===== config.mk =====
export PLATFORM = ihp-sg13g2
export DESIGN_NAME = seq_multiplier
export DESIGN_NICKNAME = d
export VERILOG_FILES = /design/src/rtl/seq_multiplier_pkg.sv /design/src/rtl/seq_multiplier.sv
export SDC_FILE = /design/constraint.sdc
export NUM_CORES = 1
export LEC_CHECK = 0
export BUFFER_PORTS_ARGS = -buffer_cell sg13g2_buf_4
export CORE_MARGIN = 22
export CORE_UTILIZATION = 55
export CTS_BUF_LIST = sg13g2_buf_8
export CTS_CLUSTER_DIAMETER = 200
export DETAILED_ROUTE_END_ITERATION = 10
export PLACE_DENSITY = 0.74
export SYNTH_ARGS = -nofsm -noshare
export SYNTH_HDL_FRONTEND = slang
export SYNTH_SLANG_ARGS = --single-unit

===== constraint.sdc =====
create_clock -name clock -period 2.08 [get_ports clock]
set_input_delay 0.416 -clock clock [delete_from_list [all_inputs] [get_ports clock]]
set_output_delay 0.416 -clock clock [all_outputs]
set_load 0.02 [all_outputs]

===== src/rtl/seq_multiplier_pkg.sv =====
// seq_multiplier_pkg
// Shared definitions for the iterative shift-add multiplier.
//   state_t : controller state encoding, kept identical to the encoding
//             the board wrapper already decodes (IDLE=00, RUN=01, DONE=10).
//   clog2   : bit width needed to count 0..value-1, never less than 1.
package seq_multiplier_pkg;

  typedef enum logic [1:0] {
    IDLE = 2'b00,
    RUN  = 2'b01,
    DONE = 2'b10
  } state_t;

  // Plain loop form so it evaluates as a constant function for any
  // legal WIDTH; a width of 1 bit is the floor so WIDTH=2 still gets a counter.
  function automatic int clog2(input int value);
    int result;
    result = 1;
    for (int i = 1; i < 32; i++) begin
      if ((1 << i) < value) begin
        result = i + 1;
      end
    end
    return result;
  endfunction

endpackage


===== src/rtl/seq_multiplier.sv =====
// seq_multiplier
// Iterative shift-add multiplier: one multiplier bit per clock, LSB first,
// WIDTH cycles per operation, unsigned or two's-complement per operation.
// Ports:
//   clock       : system clock, rising edge
//   reset       : synchronous active-high, returns to IDLE and clears all state
//   start       : request pulse, only honoured in IDLE or DONE
//   signed_mode : 1 = two's-complement operands, sampled with start
//   a, b        : WIDTH-bit operands, sampled with start
//   busy        : high while an operation is in progress
//   done        : high while product holds a completed, unsuperseded result
//   product     : 2*WIDTH-bit result register
module seq_multiplier
  import seq_multiplier_pkg::*;
#(
  parameter int WIDTH = 8
) (
  input  logic                 clock,
  input  logic                 reset,
  input  logic                 start,
  input  logic                 signed_mode,
  input  logic [WIDTH-1:0]     a,
  input  logic [WIDTH-1:0]     b,
  output logic                 busy,
  output logic                 done,
  output logic [2*WIDTH-1:0]   product
);

  localparam int CW = clog2(WIDTH);
  localparam logic [CW-1:0] LAST_BIT = CW'(WIDTH - 1);

  state_t             r_state;
  state_t             w_stateNext;
  logic [2*WIDTH-1:0] r_mcand;
  logic [2*WIDTH-1:0] r_acc;
  logic [2*WIDTH-1:0] r_product;
  logic [2*WIDTH-1:0] w_accNext;
  logic [WIDTH-1:0]   r_mplier;
  logic [WIDTH-1:0]   w_magA;
  logic [WIDTH-1:0]   w_magB;
  logic [CW-1:0]      r_cnt;
  logic               r_neg;
  logic               w_capture;
  logic               w_last;

  // Datapath helpers. Signed operands are reduced to magnitudes so the
  // shift-add loop is always unsigned; the most-negative value negates to
  // 2^(WIDTH-1), which is still representable as a WIDTH-bit unsigned number.
  // The multiplicand register is kept pre-shifted, so the current partial
  // product is just the multiplicand when the bottom multiplier bit is set.
  always_comb begin
    w_capture = start && ((r_state == IDLE) || (r_state == DONE));
    w_last    = (r_state == RUN) && (r_cnt == LAST_BIT);
    w_magA    = (signed_mode && a[WIDTH-1]) ? -a : a;
    w_magB    = (signed_mode && b[WIDTH-1]) ? -b : b;
    w_accNext = r_acc + (r_mplier[0] ? r_mcand : '0);
  end

  // Next-state logic. A start in DONE goes straight back to RUN so
  // back-to-back operations need no idle cycle; start during RUN is ignored.
  always_comb begin
    w_stateNext = r_state;
    case (r_state)
      IDLE:    if (start)  w_stateNext = RUN;
      RUN:     if (w_last) w_stateNext = DONE;
      DONE:    if (start)  w_stateNext = RUN;
      default: w_stateNext = IDLE;
    endcase
  end

  // State and datapath registers. The product register is only written on
  // the final bit, so partial sums are never visible and the previous result
  // holds throughout RUN. The final sum is taken from w_accNext because the
  // last partial product is added on that same edge.
  always_ff @(posedge clock) begin
    if (reset) begin
      r_state   <= IDLE;
      r_mcand   <= '0;
      r_mplier  <= '0;
      r_acc     <= '0;
      r_cnt     <= '0;
      r_neg     <= 1'b0;
      r_product <= '0;
    end else begin
      r_state <= w_stateNext;
      if (w_capture) begin
        r_mcand  <= {{WIDTH{1'b0}}, w_magA};
        r_mplier <= w_magB;
        r_acc    <= '0;
        r_cnt    <= '0;
        r_neg    <= signed_mode && (a[WIDTH-1] ^ b[WIDTH-1]);
      end else if (r_state == RUN) begin
        r_acc    <= w_accNext;
        r_mcand  <= r_mcand << 1;
        r_mplier <= r_mplier >> 1;
        r_cnt    <= r_cnt + CW'(1);
        if (w_last) begin
          r_product <= r_neg ? -w_accNext : w_accNext;
        end
      end
    end
  end

  // Status outputs decode directly from the state register.
  always_comb begin
    busy    = (r_state == RUN);
    done    = (r_state == DONE);
    product = r_product;
  end

endmodule

===== ihp-sg13g2_excerpts/config.mk =====
# From ihp-sg13g2/config.mk (excerpt)
# A value set with ?= is a default, which the design's own settings replace.
export DONT_USE_CELLS += \
sg13g2_lgcp_1 \
sg13g2_sighold \
sg13g2_slgcp_1 \
sg13g2_dfrbp_2
export CORE_MARGIN ?= 17.5
export PLACE_DENSITY ?= 0.65
export MIN_ROUTING_LAYER    ?= Metal2
export MAX_ROUTING_LAYER    ?= Metal5

===== ihp-sg13g2_excerpts/tech.lef =====
# From ihp-sg13g2/lef/sg13g2_tech.lef (excerpt)
LAYER Metal2
  TYPE ROUTING ;
  DIRECTION VERTICAL ;
  PITCH 0.48 ;
  WIDTH 0.20 ;
END Metal2
LAYER Metal3
  TYPE ROUTING ;
  DIRECTION HORIZONTAL ;
  PITCH 0.42 ;
  WIDTH 0.20 ;
END Metal3
LAYER Metal4
  TYPE ROUTING ;
  DIRECTION VERTICAL ;
  PITCH 0.48 ;
  WIDTH 0.20 ;
END Metal4
LAYER Metal5
  TYPE ROUTING ;
  DIRECTION HORIZONTAL ;
  PITCH 0.42 ;
  WIDTH 0.20 ;
END Metal5
# From ihp-sg13g2/lef/sg13g2_stdcell.lef (excerpt)
SITE CoreSite
  CLASS CORE ;
  SIZE 0.48 BY 3.78 ;
END CoreSite

===== ihp-sg13g2_excerpts/setRC.tcl =====
# From ihp-sg13g2/setRC.tcl (excerpt)
# kohm/um and pF/um, for estimates until the routed wires are extracted.
set_layer_rc -layer Metal2 -resistance 2.53519E-03 -capacitance 1.69121E-04
set_layer_rc -layer Metal3 -resistance 1.54329E-03 -capacitance 1.82832E-04
set_layer_rc -layer Metal4 -resistance 6.31424E-04 -capacitance 1.66454E-04
set_layer_rc -layer Metal5 -resistance 6.84051E-04 -capacitance 8.57431E-05
set_wire_rc -signal -resistance 2.07259E-03 -capacitance 1.73072E-04
set_wire_rc -clock -resistance 2.48603E-03 -capacitance 1.44812E-04

===== ihp-sg13g2_excerpts/cells.lib =====
/* Parts of the Liberty data used for synthesis and timing (excerpt, values as in the source).
   Cells: for some kinds of gate, the type with the most instances after synthesis of the first run.
   Some cells of the worst setup path after layout of the first run are included. Delay tables are
   given for some arcs of that path, cut to the rows and columns near its slews and loads. Where
   several tables fit an arc's edges, the slowest sets its delay; tables that set no delay on this
   path are left out. Other cells, attributes and tables are omitted. */
/* ihp-sg13g2/lib/sg13g2_stdcell_typ_1p20V_25C.lib */
library (sg13g2_stdcell_typ_1p20V_25C) {
  delay_model : table_lookup;
  capacitive_load_unit (1,pf);
  leakage_power_unit : "1pW";
  time_unit : "1ns";
  voltage_unit : "1V";
  nom_temperature : 25;
  nom_voltage : 1.2;
  operating_conditions (sg13g2_stdcell_typ_1p20V_25C) {
    process : 1;
    temperature : 25;
    voltage : 1.2;
  }
  lu_table_template (TIMING_DELAY_7x7ds1) {
    variable_1 : input_net_transition;
    variable_2 : total_output_net_capacitance;
  }
  cell (sg13g2_a21oi_1) {
    area : 9.072;
    cell_leakage_power : 114.477;
    pin (Y) {
      direction : "output";
      function : "!((A1*A2)+B1)";
      max_capacitance : 0.3;
    }
    pin (A1) {
      direction : "input";
      capacitance : 0.00301392;
    }
    pin (A2) {
      direction : "input";
      capacitance : 0.00304949;
    }
    pin (B1) {
      direction : "input";
      capacitance : 0.00287829;
    }
  }
  cell (sg13g2_a221oi_1) {
    area : 14.5152;
    pin (Y) {
      direction : "output";
      function : "!((A1*A2)+(B1*B2)+C1)";
      max_capacitance : 0.3;
      timing () {
        related_pin : "B1";
        timing_sense : negative_unate;
        timing_type : combinational;
        when : "(A1 * !A2 * B2 * !C1)";
        cell_rise (TIMING_DELAY_7x7ds1) {
          index_1 ("0.0186, 0.0966");
          index_2 ("0.001, 0.0234, 0.039");
          values ( \
            "0.0954356, 0.296232, 0.433787", \
            "0.122105, 0.32595, 0.464102" \
          );
        }
      }
    }
    pin (A1) {
      direction : "input";
      capacitance : 0.00296655;
    }
    pin (A2) {
      direction : "input";
      capacitance : 0.00300247;
    }
    pin (B1) {
      direction : "input";
      capacitance : 0.00292453;
    }
    pin (B2) {
      direction : "input";
      capacitance : 0.00302059;
    }
    pin (C1) {
      direction : "input";
      capacitance : 0.0028559;
    }
  }
  cell (sg13g2_buf_1) {
    area : 7.2576;
    pin (X) {
      direction : "output";
      function : "A";
      max_capacitance : 0.3;
      timing () {
        related_pin : "A";
        timing_sense : positive_unate;
        timing_type : combinational;
        cell_rise (TIMING_DELAY_7x7ds1) {
          index_1 ("0.0186, 0.0966, 0.174, 0.3294");
          index_2 ("0.001, 0.0234, 0.039");
          values ( \
            "0.0497009, 0.115315, 0.158891", \
            "0.0829743, 0.149228, 0.192875", \
            "0.103788, 0.170779, 0.214343", \
            "0.132908, 0.202704, 0.246186" \
          );
        }
      }
    }
    pin (A) {
      direction : "input";
      capacitance : 0.00226339;
    }
  }
  cell (sg13g2_dfrbpq_1) {
    area : 48.9888;
    cell_leakage_power : 510.516;
    pin (Q) {
      direction : "output";
      function : "IQ";
      max_capacitance : 0.3;
    }
    pin (CLK) {
      direction : "input";
      capacitance : 0.00276968;
    }
    pin (D) {
      direction : "input";
      capacitance : 0.00141962;
    }
    pin (RESET_B) {
      direction : "input";
      capacitance : 0.00508666;
    }
    ff (IQ,IQN) {
      clear : "RESET_B'";
      clocked_on : "CLK";
      next_state : "D";
    }
  }
  cell (sg13g2_nand2_1) {
    area : 7.2576;
    cell_leakage_power : 81.2456;
    pin (Y) {
      direction : "output";
      function : "!(A*B)";
      max_capacitance : 0.3;
    }
    pin (A) {
      direction : "input";
      capacitance : 0.00288593;
    }
    pin (B) {
      direction : "input";
      capacitance : 0.00297812;
    }
  }
  cell (sg13g2_nor2_1) {
    area : 7.2576;
    cell_leakage_power : 82.9235;
    pin (Y) {
      direction : "output";
      function : "!(A+B)";
      max_capacitance : 0.3;
    }
    pin (A) {
      direction : "input";
      capacitance : 0.00304068;
    }
    pin (B) {
      direction : "input";
      capacitance : 0.00291906;
    }
  }
  cell (sg13g2_nor3_1) {
    area : 9.072;
    pin (Y) {
      direction : "output";
      function : "!(A+B+C)";
      max_capacitance : 0.3;
      timing () {
        related_pin : "B";
        timing_sense : negative_unate;
        timing_type : combinational;
        cell_fall (TIMING_DELAY_7x7ds1) {
          index_1 ("0.0186, 0.0966, 0.174");
          index_2 ("0.001, 0.0234");
          values ( \
            "0.0273602, 0.0768107", \
            "0.0555303, 0.123415", \
            "0.071386, 0.158705" \
          );
        }
      }
    }
    pin (A) {
      direction : "input";
      capacitance : 0.00301098;
    }
    pin (B) {
      direction : "input";
      capacitance : 0.00302226;
    }
    pin (C) {
      direction : "input";
      capacitance : 0.00289876;
    }
  }
  cell (sg13g2_xnor2_1) {
    area : 14.5152;
    cell_leakage_power : 194.767;
    pin (Y) {
      direction : "output";
      function : "!(A^B)";
      max_capacitance : 0.3;
      timing () {
        related_pin : "A";
        timing_sense : positive_unate;
        timing_type : combinational;
        when : "B";
        cell_rise (TIMING_DELAY_7x7ds1) {
          index_1 ("0.0186, 0.0966, 0.174");
          index_2 ("0.001, 0.0234");
          values ( \
            "0.0729248, 0.140903", \
            "0.10391, 0.172873", \
            "0.125105, 0.195179" \
          );
        }
      }
    }
    pin (A) {
      direction : "input";
      capacitance : 0.00562179;
    }
    pin (B) {
      direction : "input";
      capacitance : 0.00508831;
    }
  }
}

### Cells and area after synthesis of the first run, for the excerpt's cell types

Cells by type
* nand2_1: count 117, area of all instances 849.1 um^2
* nor2_1: count 107, area of all instances 776.6 um^2
* a21oi_1: count 96, area of all instances 870.9 um^2
* dfrbpq_1: count 91, area of all instances 4458.0 um^2
* xnor2_1: count 57, area of all instances 827.4 um^2
* buf_1: count 49, area of all instances 355.6 um^2
* nor3_1: count 16, area of all instances 145.2 um^2
* a221oi_1: count 12, area of all instances 174.2 um^2
* other types (27): count 290, area of all instances 3084.1 um^2
* total: count 835, area of all instances 11541.1 um^2

### Cell delays on the worst setup path of the routed design of the first run

Loads are pin plus wire capacitance. Wire resistance can move a delay away from a plain table lookup.

* path type: reg-to-reg
* clock arrival at the launching flip-flop: 0.2290 ns

Arcs
* dfrbpq_2: pins CLK->Q, edges rise->fall, wire delay to the input 0.0000 ns, input transition 0.0319 ns, load 0.0166 pF, cell delay 0.1944 ns, arrival at the output 0.4234 ns
* a21o_1: pins A2->X, edges fall->fall, wire delay to the input 0.0001 ns, input transition 0.0382 ns, load 0.0107 pF, cell delay 0.1364 ns, arrival at the output 0.5600 ns
* a22oi_1: pins B1->Y, edges fall->rise, wire delay to the input 0.0001 ns, input transition 0.0488 ns, load 0.0248 pF, cell delay 0.2114 ns, arrival at the output 0.7715 ns
* buf_2: pins A->X, edges rise->rise, wire delay to the input 0.0002 ns, input transition 0.2366 ns, load 0.0211 pF, cell delay 0.1643 ns, arrival at the output 0.9360 ns
* a21o_1: pins A1->X, edges rise->rise, wire delay to the input 0.0004 ns, input transition 0.0591 ns, load 0.0038 pF, cell delay 0.1081 ns, arrival at the output 1.0445 ns
* nand4_1: pins B->Y, edges rise->fall, wire delay to the input 0.0000 ns, input transition 0.0313 ns, load 0.0039 pF, cell delay 0.0985 ns, arrival at the output 1.1430 ns
* a221oi_1: pins B1->Y, edges fall->rise, wire delay to the input 0.0000 ns, input transition 0.0818 ns, load 0.0119 pF, cell delay 0.2162 ns, arrival at the output 1.3593 ns
* buf_1: pins A->X, edges rise->rise, wire delay to the input 0.0002 ns, input transition 0.2092 ns, load 0.0045 pF, cell delay 0.1210 ns, arrival at the output 1.4805 ns
* buf_1: pins A->X, edges rise->rise, wire delay to the input 0.0001 ns, input transition 0.0352 ns, load 0.0046 pF, cell delay 0.0674 ns, arrival at the output 1.5479 ns
* buf_1: pins A->X, edges rise->rise, wire delay to the input 0.0001 ns, input transition 0.0288 ns, load 0.0042 pF, cell delay 0.0635 ns, arrival at the output 1.6115 ns
* buf_1: pins A->X, edges rise->rise, wire delay to the input 0.0000 ns, input transition 0.0271 ns, load 0.0063 pF, cell delay 0.0689 ns, arrival at the output 1.6804 ns
* buf_1: pins A->X, edges rise->rise, wire delay to the input 0.0001 ns, input transition 0.0350 ns, load 0.0069 pF, cell delay 0.0740 ns, arrival at the output 1.7545 ns
* buf_1: pins A->X, edges rise->rise, wire delay to the input 0.0001 ns, input transition 0.0374 ns, load 0.0049 pF, cell delay 0.0691 ns, arrival at the output 1.8237 ns
* buf_1: pins A->X, edges rise->rise, wire delay to the input 0.0001 ns, input transition 0.0299 ns, load 0.0034 pF, cell delay 0.0616 ns, arrival at the output 1.8853 ns
* buf_1: pins A->X, edges rise->rise, wire delay to the input 0.0000 ns, input transition 0.0242 ns, load 0.0048 pF, cell delay 0.0632 ns, arrival at the output 1.9485 ns
* nor3_1: pins B->Y, edges rise->fall, wire delay to the input 0.0001 ns, input transition 0.0290 ns, load 0.0042 pF, cell delay 0.0385 ns, arrival at the output 1.9871 ns
* nor2_1: pins B->Y, edges fall->rise, wire delay to the input 0.0000 ns, input transition 0.0431 ns, load 0.0065 pF, cell delay 0.0761 ns, arrival at the output 2.0632 ns
* xnor2_1: pins A->Y, edges rise->rise, wire delay to the input 0.0001 ns, input transition 0.0839 ns, load 0.0057 pF, cell delay 0.1133 ns, arrival at the output 2.1766 ns
* a21oi_1: pins A2->Y, edges rise->fall, wire delay to the input 0.0001 ns, input transition 0.0796 ns, load 0.0034 pF, cell delay 0.0771 ns, arrival at the output 2.2537 ns

* data arrival time: 2.2538 ns
* required time: 2.1838 ns
* path slack: -0.0699 ns

==> results.cfg, run 1 <==
[route]
post_drt_wl_per_cell_um = 21.70
drcViolationCount = 0
wl_metal4_um = 1164
wl_metal2_um = 12210
drt_iter0_markers = 382
dr.pass1.iters = 4
via_per_inst = 5.891
wirelength_um = 22570
wl_metal3_um = 9139
antenna_left = 0
vias = 6127

[floorplan]
die_area_um2 = 35670
core_um2 = 20750
die_x_um = 188.9
pin_count = 38
row_count = 38
die_y_um = 188.9
taps = 0
start_util_pct = 55.61

[clock_network]
ctsHoldBuffers = 0
ctsLongestPathBuffers = 2
root_buffer = buf_8
cts.sinks = 91
cts_tree = built
cts_buffers = 17
clk_latency_ns = 0.23
clkTransAtPathRegs_ns = 0.03
h-tree-depth = 4

[sta]
tns_ns = -0.2818
finClkSkew_ns = 0.004469
slew-limit-headroom_pct = 83.97
fmax_ghz = 0.4651
drv_fanout = 1
hold_viol = 0
rsz0062_at_grt = true
timing.final.crit_share_pct = 103.4
worst_slew_pin_slew_ns = 0.4019
worst_slack_ns = -0.06993
period_minus_slack_ns = 2.150
hold_ws_ns = 0.2997
finalMaxSlewViolations = 0
setup_viol = 7

[power_and_ir_drop]
total_leakage_power_uw = 0.5148
p_comb_share_pct = 7.2
p_seq_share_pct = 64.7
power.density_nw_per_um2 = 275.2
p_switching_uw = 647.2
clkPwrFrac_pct = 28.1
p_int_uw = 3105
p_total_uw = 3753
vdd_drop_max_mv = 4.620
p_sw_share_pct = 17.25

[worst_hold_path]
worstHoldStart = r_acc[12]
hp-class = reg2reg
whs_endpoint = r_acc[12]
hold_path_depth = 2

[cells_and_area]
final_common_cell = nand2_1
final_cell_mix = nand2_1, buf_1, nor2_1, a21oi_1, tiehi
antennaDiodeCount = 0
area_growth_pct = 18.17
n_fill_cell = 1043
layout-drive-gt1-share_pct = 9.904
final_nets = 1057
fin_util_pct = 65.72

[logic_synthesis]
ys_warn_count = 1
synth_comb_area_leader = simple AND/OR/NAND/NOR gates
ys_types = 35
syn_area_um2 = 11540
ys_seq_area_share_pct = 38.63
synth_compound_area_share_pct = 13.86
synth_flop_cell = dfrbpq_1
synth-simple-area-share_pct = 28.82
synth-xor-area-share_pct = 11.19
synth.mux.area_fraction_pct = 0.4716
synthCells = 835
synth_area_per_cell_um2 = 13.82
synth.ff_latch_count = 91

[critical_path]
rrSetupSlack_ns = -0.07
worst-r2r-cell-count = 18
crit_path_end_kind = flip-flop
arrival_ns = 2.25
critPathLaunchType = flip-flop
critPathRequiredTime_ns = 2.18
r2r_end = product[6]
timing.rr.start = r_mcand[0]
criticalPathCategory = reg2reg
path_max_fanout = 6

[global_routing]
gr-total-overflow = 0
antenna_found_initial = 0
grt_pass1_vias = 5979
grt_pass1_wl_um = 36470
grt_max_degree = 17
grt_use_total_pct = 8.553

[flow_run]
cap_violations = 0

[status]
outcome = finished with violations
violations = max-fanout violations, negative setup slack

[placement]
pre_cts_ws_ns = -0.08937
place.gp.congestion = 0.5295
hpwl_um = 17500
numPortBuffers = 37
what timing repair did:
| item | 4_1_cts | 5_1_grt |
|---|---|---|
| setup endpoints to repair | 7 | 20 |
| pin swaps | 17 | 28 |
| resized for setup | 17 | 22 |
| gates cloned | 0 | 0 |
| setup buffers | 25 | 11 |
state kept, by name, indices dropped and copies added, names as in the netlist:
register / flops
product: 16
r_acc: 16
r_cnt: 32
r_mcand: 16
r_mplier: 8
r_neg: 1
r_state: 2
cell usage after synthesis (19+ instances only):
cell      count  area [um2]
a21oi_1      96       870.9
dfrbpq_1     91        4458
nand4_1      19       206.8
nor2_1      107       776.6
xnor2_1      57       827.4
xor2_1       32       464.5
nand2_1     117       849.1
inv_1        29       157.9
buf_1        49       355.6
and2_1       19       172.4
o21ai_1      32       290.3
nand3_1      32       290.3
metal layers:
layer | global-route usage (%) | vias to the layer above | part of all wire, %
Metal5 | 0 | - | 0.26
Metal4 | 0.2630 | 4 | 5.2
Metal3 | 12.52 | 231 | 40
Metal2 | 22.64 | 2710 | 54
Metal1 | - | 3182 | -
cell type report:
| type | instances | area, um2 | share of cell area (%) |
|---|---|---|---|
| multi-input combinational | 641 | 6341 | 46.49 |
| tie | 91 | 660.4 | 4.842 |
| inverter | 29 | 157.9 | 1.157 |
| sequential | 91 | 4473 | 32.79 |
| clock inverter | 5 | 27.22 | 0.1995 |
| clock buffer | 17 | 401.0 | 2.940 |
| timing repair buffer | 166 | 1579 | 11.57 |
stage by stage:
| step | area (um2) | std cells |
|---|---|---|
| final | 13640 | 1040 |
| after global routing | 13640 | 1040 |
| after CTS | 13490 | 1035 |
| after detailed placement | 12840 | 988 |
| after global placement | 12840 | 988 |
| after floorplan | 12190 | 925 |
power by group through the flow:
stage                     combinational (uW)  clock (uW)  sequential [uW]
after floorplan                          181           0             2430
after global placement                   251           0             2450
final                                    272        1050             2430
after global routing                     303        1140             2430
after detailed placement                 258           0             2450
after CTS                                264        1080             2420
worst max path at each step:
stage | from | end | slack (ns)
2_1_floorplan | r_state[1] | r_cnt[31] | 0.02
3_3_place_gp | r_mcand[1] | product[14] | -0.02
3_5_place_dp | r_mcand[0] | product[14] | -0.09
4_1_cts | r_acc[0] | product[12] | 0.001
5_1_grt | r_mcand[0] | product[12] | -0.20
6_report | r_mcand[0] | product[6] | -0.07
critical path, cell delays in order, from the launching register on:
cell and delay (ns):
dfrbpq_2 0.19, a21o_1 0.14, a22oi_1 0.21, buf_2 0.16
a21o_1 0.11, nand4_1 0.10, a221oi_1 0.22, buf_1 0.12
buf_1 0.07, buf_1 0.06, buf_1 0.07, buf_1 0.07
buf_1 0.07, buf_1 0.06, buf_1 0.06, nor3_1 0.04
nor2_1 0.08, xnor2_1 0.11, a21oi_1 0.08
cell families (layout without fill, tap and decap cells):
| kind of cell | Yosys count | count (layout) |
|---|---|---|
| mux | 3 | 3 |
| simple gates | 387 | 387 |
| flops | 91 | 91 |
| compound gates | 162 | 162 |
| xor+xnor | 89 | 89 |
| buf+inv | 102 | 217 |
| other cells | 1 | 91 |
Power figures use the tool's default switching activity.
==> run 2: changes to the inputs <==
Settings changed: GPL_TIMING_DRIVEN set to 0.
==> results.cfg, run 2 (synthesis results as in run 1) <==
[status]
outcome = finished with violations
violations = max-fanout violations, negative setup slack

[cells_and_area]
fin_util_pct = 68.64
n_fill_cell = 1068
layout-drive-gt1-share_pct = 12.36
final_common_cell = buf_1
final_cell_mix = buf_1, nand2_1, nor2_1, tiehi, a21oi_1
final_nets = 1109
area_growth_pct = 23.42
multi_input_area_um2 = 6394
antennaDiodeCount = 0
largest_reg_flops = 32
largest_register = r_cnt
ff_latch_area_um2 = 4471

[sta]
finClkSkew_ns = 0.005309
hold_viol = 0
hold_ws_ns = 0.2993
fmax_ghz = 0.4379
setup_viol = 10
timing.final.crit_share_pct = 109.8
worst_slack_ns = -0.2038
period_minus_slack_ns = 2.284
slew-limit-headroom_pct = 89.08
tns_ns = -1.225
worst_slew_pin_slew_ns = 0.2737
drv_fanout = 1
finalMaxSlewViolations = 0
rsz0062_at_grt = true

[placement]
place.gp.congestion = 0.5023
numPortBuffers = 35
hpwl_um = 18620

[floorplan]
core_um2 = 20750
die_x_um = 188.9
die_y_um = 188.9
row_count = 38
start_util_pct = 55.61
die_area_um2 = 35670
pin_count = 38
taps = 0

[critical_path]
startpoint = r_mcand[6]
r2r_end = product[14]
crit_end = product[14]
rrSetupSlack_ns = -0.20
path_max_fanout = 6
arrival_ns = 2.40
timing.rr.start = r_mcand[6]
criticalPathCategory = reg2reg
worst-r2r-cell-count = 17
crit_path_end_kind = flip-flop
critPathLaunchType = flip-flop
critPathRequiredTime_ns = 2.19

[route]
via_per_inst = 5.910
wl_metal4_um = 1452
drcViolationCount = 0
drt_iter0_markers = 463
dr.pass1.iters = 5
post_drt_wl_per_cell_um = 23.10
wirelength_um = 25230
wl_metal2_um = 12980
vias = 6454
antenna_left = 0
wl_metal3_um = 10790

[clock_network]
cts.sinks = 91
cts_buffers = 17
h-tree-depth = 4
clkTransAtPathRegs_ns = 0.03
cts_tree = built
root_buffer = buf_8
ctsLongestPathBuffers = 2
ctsHoldBuffers = 0
clk_latency_ns = 0.23

[flow_run]
cap_violations = 0

[power_and_ir_drop]
p_int_uw = 3120
clkPwrFrac_pct = 27.8
p_sw_share_pct = 17.78
total_leakage_power_uw = 0.4728
p_switching_uw = 674.7
p_comb_share_pct = 8.5
p_seq_share_pct = 63.7
power.density_nw_per_um2 = 266.4
vdd_drop_max_mv = 6.971

[global_routing]
gr-total-overflow = 0
grt_max_degree = 17
grt_pass1_vias = 6206
grt_pass1_wl_um = 39380
grt_use_total_pct = 9.469
antenna_found_initial = 0

[worst_hold_path]
hp-class = reg2reg
-- run 2: metal layers --
layer / track usage (%) / vias to the layer above / share of wire (%)
Metal5: 0 / - / 0
Metal4: 0.2505 / 0 / 5.8
Metal3: 15.05 / 258 / 43
Metal2: 23.56 / 2898 / 51
Metal1: - / 3298 / -
-- run 2: through the flow --
step | area [um2] | cells | total power, uW | setup slack, ns
global route | 14240 | 1092 | 3908 | -0.3294
floorplan | 12190 | 925 | 2614 | 0.01548
finish | 14240 | 1092 | 3795 | -0.2038
CTS | 14060 | 1079 | 3800 | -0.1516
detailed placement | 13040 | 1006 | 2731 | -0.7542
global placement | 12700 | 960 | 2702 | -0.4054
-- run 2: area by class of cell --
| cell class | instances | area share [%] |
|---|---|---|
| multi-input combinational | 641 | 44.89 |
| sequential | 91 | 31.38 |
| timing repair buffer | 150 | 10.76 |
| tie | 91 | 4.636 |
| buffer | 68 | 4.203 |
| clock buffer | 17 | 2.815 |
| inverter | 29 | 1.121 |
| clock inverter | 5 | 0.1911 |
-- run 2: how the worst min path moves through the flow --
stage	to	start	cells past startpoint
floorplan	r_mplier[7]	r_mplier[7]	2
global placement	product[4]	product[4]	2
detailed placement	product[10]	product[10]	2
CTS	product[3]	product[3]	2
global route	product[3]	product[3]	2
finish	product[5]	product[5]	2
-- run 2: power by group through the flow --
stage               Combinational, uW  Clock [uW]  Sequential (uW)
global route                      353        1140             2420
global placement                  267           0             2430
finish                            322        1050             2420
floorplan                         181           0             2430
CTS                               311        1080             2410
detailed placement                295           0             2440
-- run 2: critical path, cell delays in order, from the launching register on --
cell and delay (ns):
dfrbpq_1 0.17, buf_1 0.17, a22oi_1 0.17, buf_1 0.11, buf_1 0.07, buf_1 0.07, or4_1 0.18, a21oi_1 0.11
nand3b_1 0.10, a21oi_1 0.04, a221oi_1 0.18, buf_2 0.14, nand2b_1 0.08, a221oi_1 0.17, buf_2 0.14, a21oi_2 0.07
xnor2_1 0.10, a21o_1 0.11
-- run 2: repair_timing --
| item | CTS | global route |
|---|---|---|
| setup buffers | 55 | 22 |
| gates resized for setup | 43 | 28 |
| setup endpoints to repair | 38 | 25 |
| pin swaps | 36 | 38 |
==> run 3: changes to the inputs <==
Settings changed: PLACE_DENSITY 0.74 to 0.71.
Clock period 2.08 ns to 2.6 ns, I/O delays scaled along.
==> results.cfg, run 3 (synthesis results as in run 1) <==
[critical_path]
crit_path_end_kind = primary output
arrival_ns = 1.94
rrSetupSlack_ns = 0.15
critPathLaunchType = flip-flop
critPathRequiredTime_ns = 2.08
timing.rr.start = r_acc[1]
r2r_end = product[15]
path_max_fanout = 8
startpoint = r_state[1]
worst-r2r-cell-count = 16
criticalPathCategory = reg2out

[cells_and_area]
multi_input_area_um2 = 6289
final_nets = 1059
n_fill_cell = 1124
antennaDiodeCount = 0
fin_util_pct = 65.61
largest_register = r_cnt
ff_latch_area_um2 = 4458
final_cell_mix = nand2_1, nor2_1, buf_1, a21oi_1
largest_reg_flops = 32
layout-drive-gt1-share_pct = 9.021
area_growth_pct = 17.98
final_common_cell = nand2_1

[global_routing]
gr-total-overflow = 0
grt_max_degree = 17
grt_pass1_vias = 6031
grt_pass1_wl_um = 38780
grt_use_total_pct = 9.354
antenna_found_initial = 0

[sta]
tns_ns = 0
rsz0062_at_grt = false
fmax_ghz = 0.4070
worst_slew_pin_slew_ns = 0.2880
slew-limit-headroom_pct = 88.52
timing.final.crit_share_pct = 94.50
setup_viol = 0
finalMaxSlewViolations = 0
finClkSkew_ns = 0.005139
worst_slack_ns = 0.1430
hold_ws_ns = 0.2960
period_minus_slack_ns = 2.457
drv_fanout = 1
hold_viol = 0

[flow_run]
cap_violations = 0

[placement]
pre_cts_ws_ns = -0.2285
numPortBuffers = 35
hpwl_um = 19610
place.gp.congestion = 0.5147

[clock_network]
clk_latency_ns = 0.23
ctsLongestPathBuffers = 2
clkTransAtPathRegs_ns = 0.03
cts_tree = built
cts.sinks = 91
root_buffer = buf_8
cts_buffers = 17
h-tree-depth = 4

[floorplan]
die_x_um = 188.9
pin_count = 38
core_um2 = 20750
row_count = 38
start_util_pct = 55.61
taps = 0
die_y_um = 188.9
die_area_um2 = 35670

[power_and_ir_drop]
total_leakage_power_uw = 0.4984
p_int_uw = 2485
clkPwrFrac_pct = 28.0
p_switching_uw = 541.2
p_seq_share_pct = 63.8
power.density_nw_per_um2 = 222.3
p_sw_share_pct = 17.88
p_comb_share_pct = 8.2
vdd_drop_max_mv = 7.395
p_total_uw = 3027

[worst_hold_path]
hp-class = reg2reg
hold_path_depth = 2
worstHoldStart = product[10]
whs_endpoint = product[10]

[route]
drt_iter0_markers = 432
post_drt_wl_per_cell_um = 23.63
via_per_inst = 6.008
wirelength_um = 24620
drcViolationCount = 0
antenna_left = 0
dr.pass1.iters = 5
vias = 6260

[status]
outcome = finished with violations
violations = max-fanout violations
## run 3: cell types whose count changed in the layout (fill, tap and decap cells not counted), sizes merged
cell / before / now
buf: 235 / 185
## run 3: power by group through the flow
stage | registers, uW | logic (uW) | clock network [uW]
after global routing | 1930 | 274 | 905
after CTS | 1930 | 244 | 861
after floorplan | 1950 | 144 | 0
final | 1930 | 248 | 848
after global placement | 1950 | 211 | 0
after detailed placement | 1950 | 239 | 0
## run 3: area by class of cell
type,count,share of cell area [%]
timing repair buffer,95,7.169
sequential,91,32.74
tie,91,4.850
clock buffer,17,2.945
multi-input combinational,641,46.18
buffer,73,4.757
inverter,29,1.159
clock inverter,5,0.1999
## run 3: per-layer routing
metal	wire length, um	GRT usage, %
Metal5	42	0
Metal4	1694	0.5009
Metal3	10380	14.40
Metal2	12510	23.63
## run 3: worst max-delay path by stage
stage | end | slack [ns] | cells after the start
after floorplan | r_cnt[31] | 0.54 | 12
after global placement | product[14] | 0.14 | 13
after detailed placement | product[14] | -0.23 | 15
after CTS | product[15] | 0.007 | 17
after global routing | r_cnt[31] | 0.002 | 12
final | busy | 0.14 | 9
## run 3: through the flow
stage | std cells | instance area (um2)
finish | 1042 | 13620
global route | 1042 | 13620
CTS | 1035 | 13530
detailed placement | 1006 | 13040
global placement | 960 | 12700
floorplan | 925 | 12190
## run 3: timing repair
action,in CTS,in global routing
hold buffers,0,0
endpoints found under the setup margin,10,12
gates cloned,0,0
setup buffers,7,7
pin swaps,4,11
gates resized for setup,5,10
## run 3: critical path, stage by stage, from the launching register on
cell	delay (ns)
dfrbpq_1	0.18
nand2b_2	0.12
buf_1	0.10
buf_1	0.16
inv_1	0.12
buf_1	0.17
buf_1	0.28
buf_1	0.21
buf_2	0.21
buf_4	0.16
